**src/rtl/rr_arb_mux_if.sv**
```systemverilog
// Handshake bundle for rr_arb_mux: N producer channels on one side,
// a single registered consumer port on the other.
interface rr_arb_mux_if #(
  parameter int N_CH  = 4,
  parameter int WIDTH = 8
);
  localparam int CW = $clog2(N_CH);

  logic [N_CH*WIDTH-1:0] in_data;
  logic [N_CH-1:0]       in_valid;
  logic [N_CH-1:0]       in_ready;
  logic [WIDTH-1:0]      out_data;
  logic [CW-1:0]         out_ch;
  logic                  out_valid;
  logic                  out_ready;

  modport master (
    output in_data,
    output in_valid,
    output out_ready,
    input  in_ready,
    input  out_data,
    input  out_ch,
    input  out_valid
  );

  modport slave (
    input  in_data,
    input  in_valid,
    input  out_ready,
    output in_ready,
    output out_data,
    output out_ch,
    output out_valid
  );
endinterface

```
**src/rtl/rr_arb_mux.sv**
```systemverilog
// N-channel arbitrating multiplexer: fixed-priority or round-robin grant
// feeding one registered valid/ready output stage with same-cycle refill.
module rr_arb_mux #(
  parameter int  N_CH  = 4,
  parameter int  WIDTH = 8,
  localparam int CW    = $clog2(N_CH)
) (
  input  logic        clk,
  input  logic        rst,
  input  logic        mode,
  rr_arb_mux_if.slave bus
);
  localparam int            SW   = CW + 1;
  localparam logic [SW-1:0] N_SW = SW'(N_CH);

  logic [CW-1:0]     ptr_q, ptr_d;
  logic [WIDTH-1:0]  out_data_q, out_data_d;
  logic [CW-1:0]     out_ch_q, out_ch_d;
  logic              out_valid_q, out_valid_d;

  logic [CW-1:0]     start_idx;
  logic [2*N_CH-1:0] req_dbl;
  logic [N_CH-1:0]   req_rot;
  logic [SW-1:0]     off_idx;
  logic [SW-1:0]     sum_idx;
  logic [CW-1:0]     grant_idx;
  logic              grant_any;
  logic              stage_free;
  logic              in_xfer;
  logic [N_CH-1:0]   ready_vec;

  // Rotate the request vector so the scan always starts at bit 0; fixed
  // priority is just round robin with the start pinned to channel 0.
  assign start_idx = mode ? ptr_q : '0;
  assign req_dbl   = {bus.in_valid, bus.in_valid};
  assign req_rot   = req_dbl[start_idx +: N_CH];

  always_comb begin
    off_idx   = '0;
    grant_any = 1'b0;
    for (int k = N_CH - 1; k >= 0; k--) begin
      if (req_rot[k]) begin
        off_idx   = SW'(k);
        grant_any = 1'b1;
      end
    end
  end

  // Undo the rotation with an explicit wrap so non-power-of-2 N_CH works.
  assign sum_idx    = SW'(start_idx) + off_idx;
  assign grant_idx  = (sum_idx >= N_SW) ? CW'(sum_idx - N_SW) : CW'(sum_idx);

  assign stage_free = !out_valid_q || bus.out_ready;
  assign in_xfer    = grant_any && stage_free;

  always_comb begin
    ready_vec = '0;
    if (in_xfer) begin
      ready_vec[grant_idx] = 1'b1;
    end
  end

  always_comb begin
    out_data_d  = out_data_q;
    out_ch_d    = out_ch_q;
    out_valid_d = out_valid_q;
    ptr_d       = ptr_q;
    if (in_xfer) begin
      out_data_d  = bus.in_data[int'(grant_idx) * WIDTH +: WIDTH];
      out_ch_d    = grant_idx;
      out_valid_d = 1'b1;
      ptr_d       = (({1'b0, grant_idx} + 1'b1) == N_SW) ? '0 : grant_idx + CW'(1);
    end else if (out_valid_q && bus.out_ready) begin
      out_valid_d = 1'b0;
    end
  end

  always_ff @(posedge clk or posedge rst) begin
    if (rst) begin
      ptr_q       <= '0;
      out_data_q  <= '0;
      out_ch_q    <= '0;
      out_valid_q <= 1'b0;
    end else begin
      ptr_q       <= ptr_d;
      out_data_q  <= out_data_d;
      out_ch_q    <= out_ch_d;
      out_valid_q <= out_valid_d;
    end
  end

  assign bus.in_ready  = ready_vec;
  assign bus.out_data  = out_data_q;
  assign bus.out_ch    = out_ch_q;
  assign bus.out_valid = out_valid_q;
endmodule

```
**src/flat_wrapper.sv**
```systemverilog
// flat-port wrapper written by rule: the top's interface ports become plain ports
module rr_arb_mux_flat 
#(
  parameter int  N_CH  = 4,
  parameter int  WIDTH = 8,
  localparam int CW    = $clog2(N_CH)
)
  (clk, rst, mode, bus_in_data, bus_in_valid, bus_out_ready, bus_in_ready, bus_out_data, bus_out_ch, bus_out_valid);
  rr_arb_mux_if #(.N_CH(N_CH), .WIDTH(WIDTH)) bus_i ();
  input  logic clk;
  input  logic rst;
  input  logic mode;
  input wire logic [$bits(bus_i.in_data)-1:0] bus_in_data;
  input wire logic [$bits(bus_i.in_valid)-1:0] bus_in_valid;
  input wire logic [$bits(bus_i.out_ready)-1:0] bus_out_ready;
  output wire logic [$bits(bus_i.in_ready)-1:0] bus_in_ready;
  output wire logic [$bits(bus_i.out_data)-1:0] bus_out_data;
  output wire logic [$bits(bus_i.out_ch)-1:0] bus_out_ch;
  output wire logic [$bits(bus_i.out_valid)-1:0] bus_out_valid;
  assign bus_i.in_data = bus_in_data;
  assign bus_i.in_valid = bus_in_valid;
  assign bus_i.out_ready = bus_out_ready;
  assign bus_in_ready = bus_i.in_ready;
  assign bus_out_data = bus_i.out_data;
  assign bus_out_ch = bus_i.out_ch;
  assign bus_out_valid = bus_i.out_valid;
  rr_arb_mux #(.N_CH(N_CH), .WIDTH(WIDTH)) u_core (.clk(clk), .rst(rst), .mode(mode), .bus(bus_i));
endmodule
```
**config.mk**
```make
export PLATFORM = ihp-sg13g2
export DESIGN_NAME = rr_arb_mux_flat
export DESIGN_NICKNAME = d
export VERILOG_FILES = /design/src/rtl/rr_arb_mux_if.sv /design/src/rtl/rr_arb_mux.sv /design/src/flat_wrapper.sv
export SDC_FILE = /design/constraint.sdc
export NUM_CORES = 1
export LEC_CHECK = 0
export ABC_CLOCK_PERIOD_IN_PS = 1900
export BUFFER_PORTS_ARGS = -buffer_cell sg13g2_buf_4
export CAP_MARGIN = 30
export CORE_UTILIZATION = 40
export CTS_BUF_LIST = sg13g2_buf_4
export DETAILED_ROUTE_END_ITERATION = 10
export GPL_ROUTABILITY_DRIVEN = 0
export PLACE_DENSITY = 0.7
export REMOVE_ABC_BUFFERS = 1
export SLEW_MARGIN = 20
export SYNTH_ARGS = -nofsm -noshare
export SYNTH_HDL_FRONTEND = slang
export SYNTH_SLANG_ARGS = --single-unit
export TNS_END_PERCENT = 30
```
**constraint.sdc**
```tcl
create_clock -name clk -period 1.9 [get_ports clk]
set_input_delay 0.19 -clock clk [delete_from_list [all_inputs] [get_ports clk]]
set_output_delay 0.19 -clock clk [all_outputs]
set_load 0.05 [all_outputs]
```
==> reports/results.tsv, run 1 <==
metric	value	unit
fin_nets	225	
die_area	0.0103	sq mm
numClockSinks	13	
cp.required	1.71	ns
yosysTopAreaCellShare	35.9	%
holdWs	0.251	ns
drv_slew	0	
clock_latency	0.18	ns
clock-root-buffer	buf_4	
first_iter_violations	50	
wl_per_cell	23.9	microns
critPathMaxFanout	7	
power.density	355	mW/mm^2
route.metal4.wl	84	microns
tapCellCount	0	
finalWorstSetupSlack	0.181	ns
syn_to_final_growth	43.7	%
cts_resized	0	
period_minus_slack	1.72	ns
setup_viol	0	
grt_pass1_wl	7250	microns
drv_fanout	0	
grt_antenna_before_repair	0	
rsz0062_at_grt	false	
route.vias.total	1059	
hpwl	3800	microns
cp_slowest_cell	a221oi_1	
fin_util	59.9	%
setup_tns	0	ns
synth_seq_cells	13	
wl_metal2	2510	microns
synth.distinct_cells	22	
status	finished, final reports clean	
die_h	102	microns
synth_warnings	1	
cts_tree	done	
first_global_vias	1102	
postCtsSetupRepairBufs	0	
core-area	0.00426	sq mm
min_period_over_period	90.5	%
avgSynthCellArea	14.4	sq um
routed_via_density	5.76	
place_ws	0.332	ns
total_power	0.904	mW
leakage	128	nW
critPathArrivalTime	1.53	ns
clk_pin_slew_worst_paths	0.05	ns
drc	0	
netlist_area	0.00177	sq mm
die_w	102	microns
synth-seq-area-share	35.9	%
skew	0.00350	ns
drive_gt1_share	32.6	%
synthTopCellsByArea	dfrbpq_1 36%, mux2_1 9.2%, a221oi_1 7.4%	
start_kind	register	
rows	17	
grtUsageTotal	6.23	%
drv_cap	0	
path_cells	and2_2, o21ai_1, a221oi_1, buf_1, nand2b_1, nor2_1, buf_4	
synthCells	123	
start_util	41.7	%
cp-end-kind	primary output	
ios	55	
synth_top_area_cell	dfrbpq_1	
relSlewSlack	86.4	%
regArea	637	sq um
wl_metal3	1810	microns
worst_pin_slew	0.342	ns
wirelength	4400	microns
grt_max_degree	9	
hold_buffers	0	
n_antenna_cell	0	
clock.fmax	582	MHz
slowest_delay	0.33	ns
multiInputGateArea	931	sq um
firstDrtPassIters	4	
numCtsBuffers	3	
clk_path_buf_depth	2	
critPathKind	register to primary output	
overflow	0	
ant_nets	0	
hold_class	primary input to register	
yosys-top-cells-count	14 x inv_1, 14 x nand2_1, 13 x dfrbpq_1	
fill_cells	233	
vdd_ir_drop_max	3810	uV
port_buffers	54	
ys.flop_type	dfrbpq_1	
finalHoldViolations	0	
htreeDepth	1	
[worst max-delay path: cells and delay by family, from the launching register on]
family | cells | cell delay [ns]
compound gates | 2 | 0.41
buf+inv | 2 | 0.36
simple gates | 3 | 0.35
flops | 1 | 0.24
[area by class of cell]
| type | count | share of cell area [%] |
|---|---|---|
| Clock inverter | 1 | 0.214 |
| Multi-Input combinational cell | 89 | 36.5 |
| Timing Repair Buffer | 64 | 33.6 |
| Inverter | 14 | 2.99 |
| Sequential cell | 13 | 25.0 |
| Clock buffer | 3 | 1.71 |
[flip-flops by register name, indices dropped and copies added (netlist names)]
register              count
u_core.bus.out_data       8
u_core.bus.out_ch         2
u_core.bus.out_valid      1
u_core.ptr_q              2
[cell usage in the layout, fill, tap and decap left out]
cell type  count
nand2_1       14
a22oi_1       10
nor3_1         3
and2_2         1
mux2_1         9
nand2b_1       4
o21ai_1       11
or2_1          1
nand3b_1       2
a21oi_1        3
a221oi_1       9
buf_4         57
nor2_1         9
nor2b_1        2
dfrbpq_1      13
nand3_1        5
nand2_2        2
a21o_1         1
buf_1         10
inv_1         15
and2_1         3
[metrics by stage]
stage               instance area [sq um]  instances
global placement                     2500        180
floorplan                            1640        116
CTS                                  2550        184
finish                               2550        184
detailed placement                   2500        180
global route                         2550        184
[per-layer routing]
metal / vias up / part of all wire (%) / global-route usage (%)
Metal3: 11 / 41 / 8.81
Metal4: 0 / 1.9 / 0
Metal1: 565 / - / -
Metal2: 483 / 57 / 17.3
Metal5: - / 0 / 0
[where the power goes]
part / total, mW / switching [mW] / internal (mW)
sequential: 0.442 / 0.0209 / 0.422
combinational: 0.338 / 0.187 / 0.151
clock: 0.124 / 0.0636 / 0.0600
total: 0.904 / 0.271 / 0.633
[kinds of logic (layout without fill, tap and decap cells)]
kind of cell,after synthesis,in the layout,synth area share (%)
compound gates,34,34,21.4
flops,13,13,35.9
buf+inv,21,82,11.7
mux,9,9,9.20
simple gates,46,46,21.9
[worst paths after layout]
check	startpoint	end	slack [ns]	cells past startpoint
worst max-delay path	u_core.ptr_q[1]	bus_in_ready[2]	0.18	7
worst min-delay path	bus_in_valid[0]	u_core.bus.out_valid	0.25	3
worst max register to register	u_core.ptr_q[1]	u_core.bus.out_data[6]	0.42	7
worst min register to register	u_core.bus.out_data[3]	u_core.bus.out_data[3]	0.31	2
max in group asynchronous	rst	u_core.ptr_q[0]	1.26	3
min in group asynchronous	rst	u_core.bus.out_data[0]	0.35	2
Note: power is estimated with default switching activity, not from simulation.
==> run 2, diff against run 1 <==
Settings changed: MAX_ROUTING_LAYER set to Metal4, SLEW_MARGIN 20 to unset.
==> run 2 against run 1 <==
Compared with the run above: global-route usage rose by 2.5 points; largest cell class unchanged; first-iteration DRC count up 6.0%; sequential share of layout area unchanged; design area stayed put; clock power barely moved; total power is essentially flat; largest power group unchanged; combinational power about the same; highest routed layer unchanged; worst hold slack worse by 0.00051 ns; critical endpoint unchanged; register-to-register slack hardly changed; flip-flop and latch count unchanged.
==> reports/results.tsv, run 2 (synthesis results as in run 1) <==
metric	value	unit	change
start_util	41.7	%	unchanged
total_power	0.905	mW	about the same
firstDrtPassIters	4		unchanged
drc	0		unchanged
rows	17		unchanged
clock-root-buffer	buf_4		
clock_latency	0.18	ns	about the same
final_cell_mix	57 x buf_4, 15 x inv_1, 14 x nand2_1, 13 x dfrbpq_1, 11 x o21ai_1		
grt_pass1_wl	7260	microns	+0.19%
cts_tree	done		
cp-end-kind	primary output		
ant_nets	0		unchanged
rsz0062_at_grt	false		
start_kind	register		
ios	55		unchanged
cp_slowest_cell	a221oi_1		
cp.required	1.71	ns	about the same
port_buffers	54		unchanged
fin_nets	225		unchanged
slowest_delay	0.33	ns	about the same
final_common_cell	buf_4		
largest_reg_flops	8		unchanged
reg2reg_slack	0.41	ns	about the same
syn_to_final_growth	43.7	%	unchanged
die_h	102	microns	unchanged
critPathKind	register to primary output		
grtUsageTotal	8.72	%	+2.5 points
cts_resized	0		unchanged
drive_gt1_share	32.6	%	unchanged
worst_pin_slew	0.347	ns	+0.00475 ns
wirelength	4410	microns	+0.27%
die_w	102	microns	unchanged
leakage	128	nW	unchanged
die_area	0.0103	sq mm	unchanged
period_minus_slack	1.73	ns	+0.0115 ns
relSlewSlack	86.2	%	-0.19 points
clock.fmax	578	MHz	-0.66%
htreeDepth	1		unchanged
min_period_over_period	91.1	%	+0.60 points
clk_pin_slew_worst_paths	0.05	ns	about the same
critPathMaxFanout	7		unchanged
core-area	0.00426	sq mm	unchanged
numCtsBuffers	3		unchanged
wl_per_cell	24.0	microns	+0.27%
critPathBufInv	2		unchanged
drv_cap	0		unchanged
grt_max_degree	9		unchanged
drv_fanout	0		unchanged
postCtsSetupRepairBufs	0		unchanged
critPathArrivalTime	1.54	ns	about the same
clk_path_buf_depth	2		unchanged
hold_class	primary input to register		
power.density	355	mW/mm^2	about the same
overflow	0		unchanged
tapCellCount	0		unchanged
grt_antenna_before_repair	0		unchanged
route.vias.total	1059		unchanged
path_cells	and2_1, a21oi_1, a221oi_1, buf_1, nand2b_1, nor2_1, buf_4		
status	finished, final reports clean		
vdd_ir_drop_max	3810	uV	-0.16%
skew	0.00198	ns	-0.00152 ns
drv_slew	0		unchanged
first_iter_violations	53		+6.0%
hpwl	3800	microns	unchanged
holdWs	0.251	ns	-0.000511 ns
n_antenna_cell	0		unchanged
numClockSinks	13		unchanged
hold_buffers	0		unchanged
first_global_vias	1113		+1.0%
setup_viol	0		unchanged
routed_via_density	5.76		unchanged
crit_family	compound AO/OA/AOI/OAI gates		
finalHoldViolations	0		unchanged
[run 2: power breakdown]
| group | internal (mW) | switching (mW) |
|---|---|---|
| combinational | 0.151 | 0.186 |
| sequential | 0.421 | 0.0212 |
| clock | 0.0600 | 0.0642 |
[run 2: worst paths after layout]
path,from,to,cells after the start
max,u_core.ptr_q[0],bus_in_ready[2],7
min,bus_in_valid[0],u_core.bus.out_valid,3
max reg2reg,u_core.ptr_q[0],u_core.bus.out_data[6],7
min reg2reg,u_core.bus.out_data[3],u_core.bus.out_data[3],2
max in group asynchronous,rst,u_core.ptr_q[0],3
min in group asynchronous,rst,u_core.bus.out_data[7],2
[run 2: per-layer routing]
layer | wire, microns | vias to the layer above | GRT usage (%)
Metal3 | 1810 | 9 | 8.81
Metal1 | - | 564 | -
Metal5 | 0 | - | -
Metal2 | 2550 | 486 | 17.3
Metal4 | 54 | 0 | 0
[run 2: per-stage QoR]
| step | std cells | area (sq um) | worst slack [ns] | utilization [%] | TNS (ns) |
|---|---|---|---|---|---|
| 4_1_cts | 184 | 2550 | 0.145 | 59.9 | 0 |
| 3_3_place_gp | 180 | 2500 | 0.395 | 58.7 | 0 |
| 2_1_floorplan | 116 | 1640 | -0.00499 | - | -0.00499 |
| 5_1_grt | 184 | 2550 | 0.0118 | 59.9 | 0 |
| 3_5_place_dp | 180 | 2500 | 0.332 | 58.7 | 0 |
| 6_report | 184 | 2550 | 0.169 | 59.9 | 0 |
[run 2: area by class of cell]
class | instances | area [sq um]
clock buffer | 3 | 43.5
clock inverter | 1 | 5.44
fill | 233 | 1710
inverter | 14 | 76.2
multi-input combinational | 89 | 931
sequential | 13 | 637
timing repair buffer | 64 | 856
[run 2: worst reg2reg max path: stages, from the launching register on]
cell and delay, ns:
dfrbpq_1 0.25, and2_1 0.16, a21oi_1 0.09, a221oi_1 0.33, buf_1 0.25, mux2_1 0.20, nand2_1 0.04, a22oi_1 0.05
==> run 3, diff against run 2 <==
Settings changed: ABC_AREA set to 1, PLACE_DENSITY 0.7 to 0.66.
==> run 3 against run 2 <==
Compared with the run above: total power is 130% higher; sequential power increased by 37%; routed wire length up 22%; highest routed layer unchanged; clock-buffer cell count unchanged; combinational power increased to 4.1 times the previous value; largest cell class unchanged; largest power group is now combinational logic; via count increased by 30%; register-to-register slack got worse by 0.09 ns; critical endpoint is now bus_in_ready[0].
==> reports/results.tsv, run 3 <==
metric	value	unit	change
rr_endpoint	u_core.bus.out_data[7]		
die_area	0.0121	sq mm	+17%
worst_pin_slew	0.230	ns	-0.117 ns
synth.distinct_cells	22		unchanged
final_cell_mix	57 x buf_4, 45 x nand2_1, 38 x nand3_1, 25 x nand2_2, 18 x buf_1		
first_iter_violations	73		+38%
largest_reg_flops	8		unchanged
syn_to_final_growth	40.8	%	
synth_top_area_cell	dfrbpq_1		
route.vias.total	1379		+30%
critPathMaxFanout	5		-2
start_kind	register		
min_period_over_period	90.8	%	-0.23 points
critPathKind	register to primary output		
dpl-instance-area	0.00307	sq mm	+23%
first_global_vias	1412		+27%
cp_slowest_cell	dfrbpq_2		
relSlewSlack	90.8	%	+4.7 points
start_util	42.2	%	+0.55 points
firstDrtPassIters	4		unchanged
final_common_cell	buf_4		
ios	55		unchanged
cp-end-kind	primary output		
numCtsBuffers	3		unchanged
path_depth	14		+7
tapCellCount	0		unchanged
synth_seq_cells	13		unchanged
crit_family	simple AND/OR/NAND/NOR gates		
grtUsageTotal	8.68	%	-0.046 points
setup_tns	0	ns	unchanged
die_h	110	microns	+8.4%
r2r_cells	17		+10
finalHoldViolations	0		unchanged
drc	0		unchanged
core-area	0.00534	sq mm	+26%
slowest_delay	0.20	ns	-0.13 ns
yosysTopAreaCellShare	28.2	%	-7.7 points
rows	19		+2
cts_tree	done		
synth_most_common_cell	nand2_1		
clock.fmax	579	MHz	+0.26%
n_antenna_cell	0		unchanged
reg2reg_slack	0.32	ns	-0.09 ns
synthTopCellsByArea	dfrbpq_1 28%, nand3_1 15%, nand2_1 15%		
regArea	639	sq um	+0.28%
fill_cells	308		+32%
power.density	659	mW/mm^2	+86%
reg2reg_from	u_core.ptr_q[0]		
grtUsagemetal3	9.82	%	+1.0 points
stdcell_area	0.00318	sq mm	+25%
ys.flop_type	dfrbpq_1		
clk_pin_slew_worst_paths	0.04	ns	about the same
fin_nets	306		+36%
drv_slew	0		unchanged
critPathBufInv	2		unchanged
multiInputGateArea	0.00142	sq mm	+52%
use_metal4	0	%	unchanged
grt_max_degree	9		unchanged
drv_cap	0		unchanged
setup_viol	0		unchanged
ant_nets	0		unchanged
leakage	159	nW	+25%
clock_latency	0.17	ns	about the same
fin_util	59.5	%	-0.43 points
wl_metal3	2420	microns	+34%
hold_buffers	0		unchanged
path_cells	nand2_2, buf_2, nand2_1, nand3_1, nand2_1, nand2_2, nand2_2, nand2_2, nor2_1, nand2_2, nand2_2, nand2_2, nor2_1, buf_4		
die_w	110	microns	+8.4%
crit_path_end	bus_in_ready[0]		
holdWs	0.248	ns	-0.00333 ns
route.metal4.wl	50	microns	-7.4%
critPathArrivalTime	1.54	ns	about the same
synth-seq-area-share	28.2	%	-7.7 points
hold_depth	3		unchanged
hpwl	4540	microns	+19%
period_minus_slack	1.73	ns	-0.00444 ns
wirelength	5380	microns	+22%
cpMostUsedCell	nand2_2		
htreeDepth	1		unchanged
clock-root-buffer	buf_4		
port_buffers	54		unchanged
drv_fanout	0		unchanged
grt_pass1_wl	8630	microns	+19%
drive_gt1_share	41.1	%	+8.5 points
status	finished, final reports clean		
netlist_area	0.00226	sq mm	+27%
synth_warnings	1		unchanged
skew	0.00239	ns	+0.000410 ns
cp.required	1.71	ns	about the same
startpoint	u_core.ptr_q[0]		
clk_path_buf_depth	2		unchanged
hold_class	primary input to register		
wl_per_cell	20.3	microns	-15%
synthCells	191		+55%
vdd_ir_drop_max	8110	uV	+110%
metal2_usage	15.8	%	-1.5 points
top_usage_layer	Metal2		
overflow	0		unchanged
numClockSinks	13		unchanged
wl_metal2	2910	microns	+14%
rsz0062_at_grt	false		
grt_antenna_before_repair	0		unchanged
yosys-top-cells-count	46 x nand2_1, 38 x nand3_1, 24 x nand2_2		
avgSynthCellArea	11.8	sq um	-18%
routed_via_density	5.20		-9.6%
[run 3: through the flow]
step / setup slack [ns] / power (mW) / cells
4_1_cts: 0.0566 / 2.08 / 258
3_3_place_gp: 0.191 / 1.94 / 254
2_1_floorplan: -0.0284 / 1.50 / 185
5_1_grt: 0.0183 / 2.26 / 265
3_5_place_dp: 0.146 / 1.96 / 254
6_report: 0.174 / 2.09 / 265
[run 3: what timing repair did]
| action | 4_1_cts | 5_1_grt |
|---|---|---|
| endpoints found under the setup margin | 0 | 3 |
| setup buffers | 0 | 7 |
| gates resized for setup | 0 | 4 |
[run 3: worst min-delay path by stage]
stage / from / slack, ns / to
floorplan: u_core.ptr_q[1] / 0.31 / u_core.ptr_q[1]
global placement: u_core.bus.out_ch[1] / 0.28 / u_core.bus.out_ch[1]
detailed placement: u_core.bus.out_ch[1] / 0.29 / u_core.bus.out_ch[1]
CTS: bus_out_ready / 0.25 / u_core.bus.out_valid
global route: bus_out_ready / 0.25 / u_core.bus.out_valid
finish: bus_out_ready / 0.25 / u_core.bus.out_valid
[run 3: cell families after synthesis]
kind of cell / count (synthesis) / share of synthesized area (%)
buf+inv: 22 / 9.24
flops: 13 / 28.2
compound gates: 6 / 2.73
simple gates: 150 / 59.8
[run 3: area by class of cell]
cell class / instances / area share (%)
clock buffers: 3 / 1.37
clock inverters: 1 / 0.171
inverters: 16 / 3.43
multi-input cells: 156 / 44.5
flip-flops and latches: 13 / 20.1
repair buffers: 76 / 30.4
[run 3: where the power goes]
| group | total (mW) | switching [mW] | internal [mW] |
|---|---|---|---|
| registers | 0.605 | 0.0490 | 0.556 |
| logic | 1.37 | 0.842 | 0.531 |
| clock network | 0.116 | 0.0565 | 0.0598 |
| total | 2.09 | 0.948 | 1.15 |
[run 3: routing by layer]
layer,vias to the layer above,part of all wire [%]
Metal4,0,0.93
Metal2,605,54
Metal5,-,0
Metal1,763,-
Metal3,11,45
[run 3: tightest hold or removal path, stage by stage]
cell	delay, ns
buf_4	0.06
inv_1	0.04
a21o_1	0.10
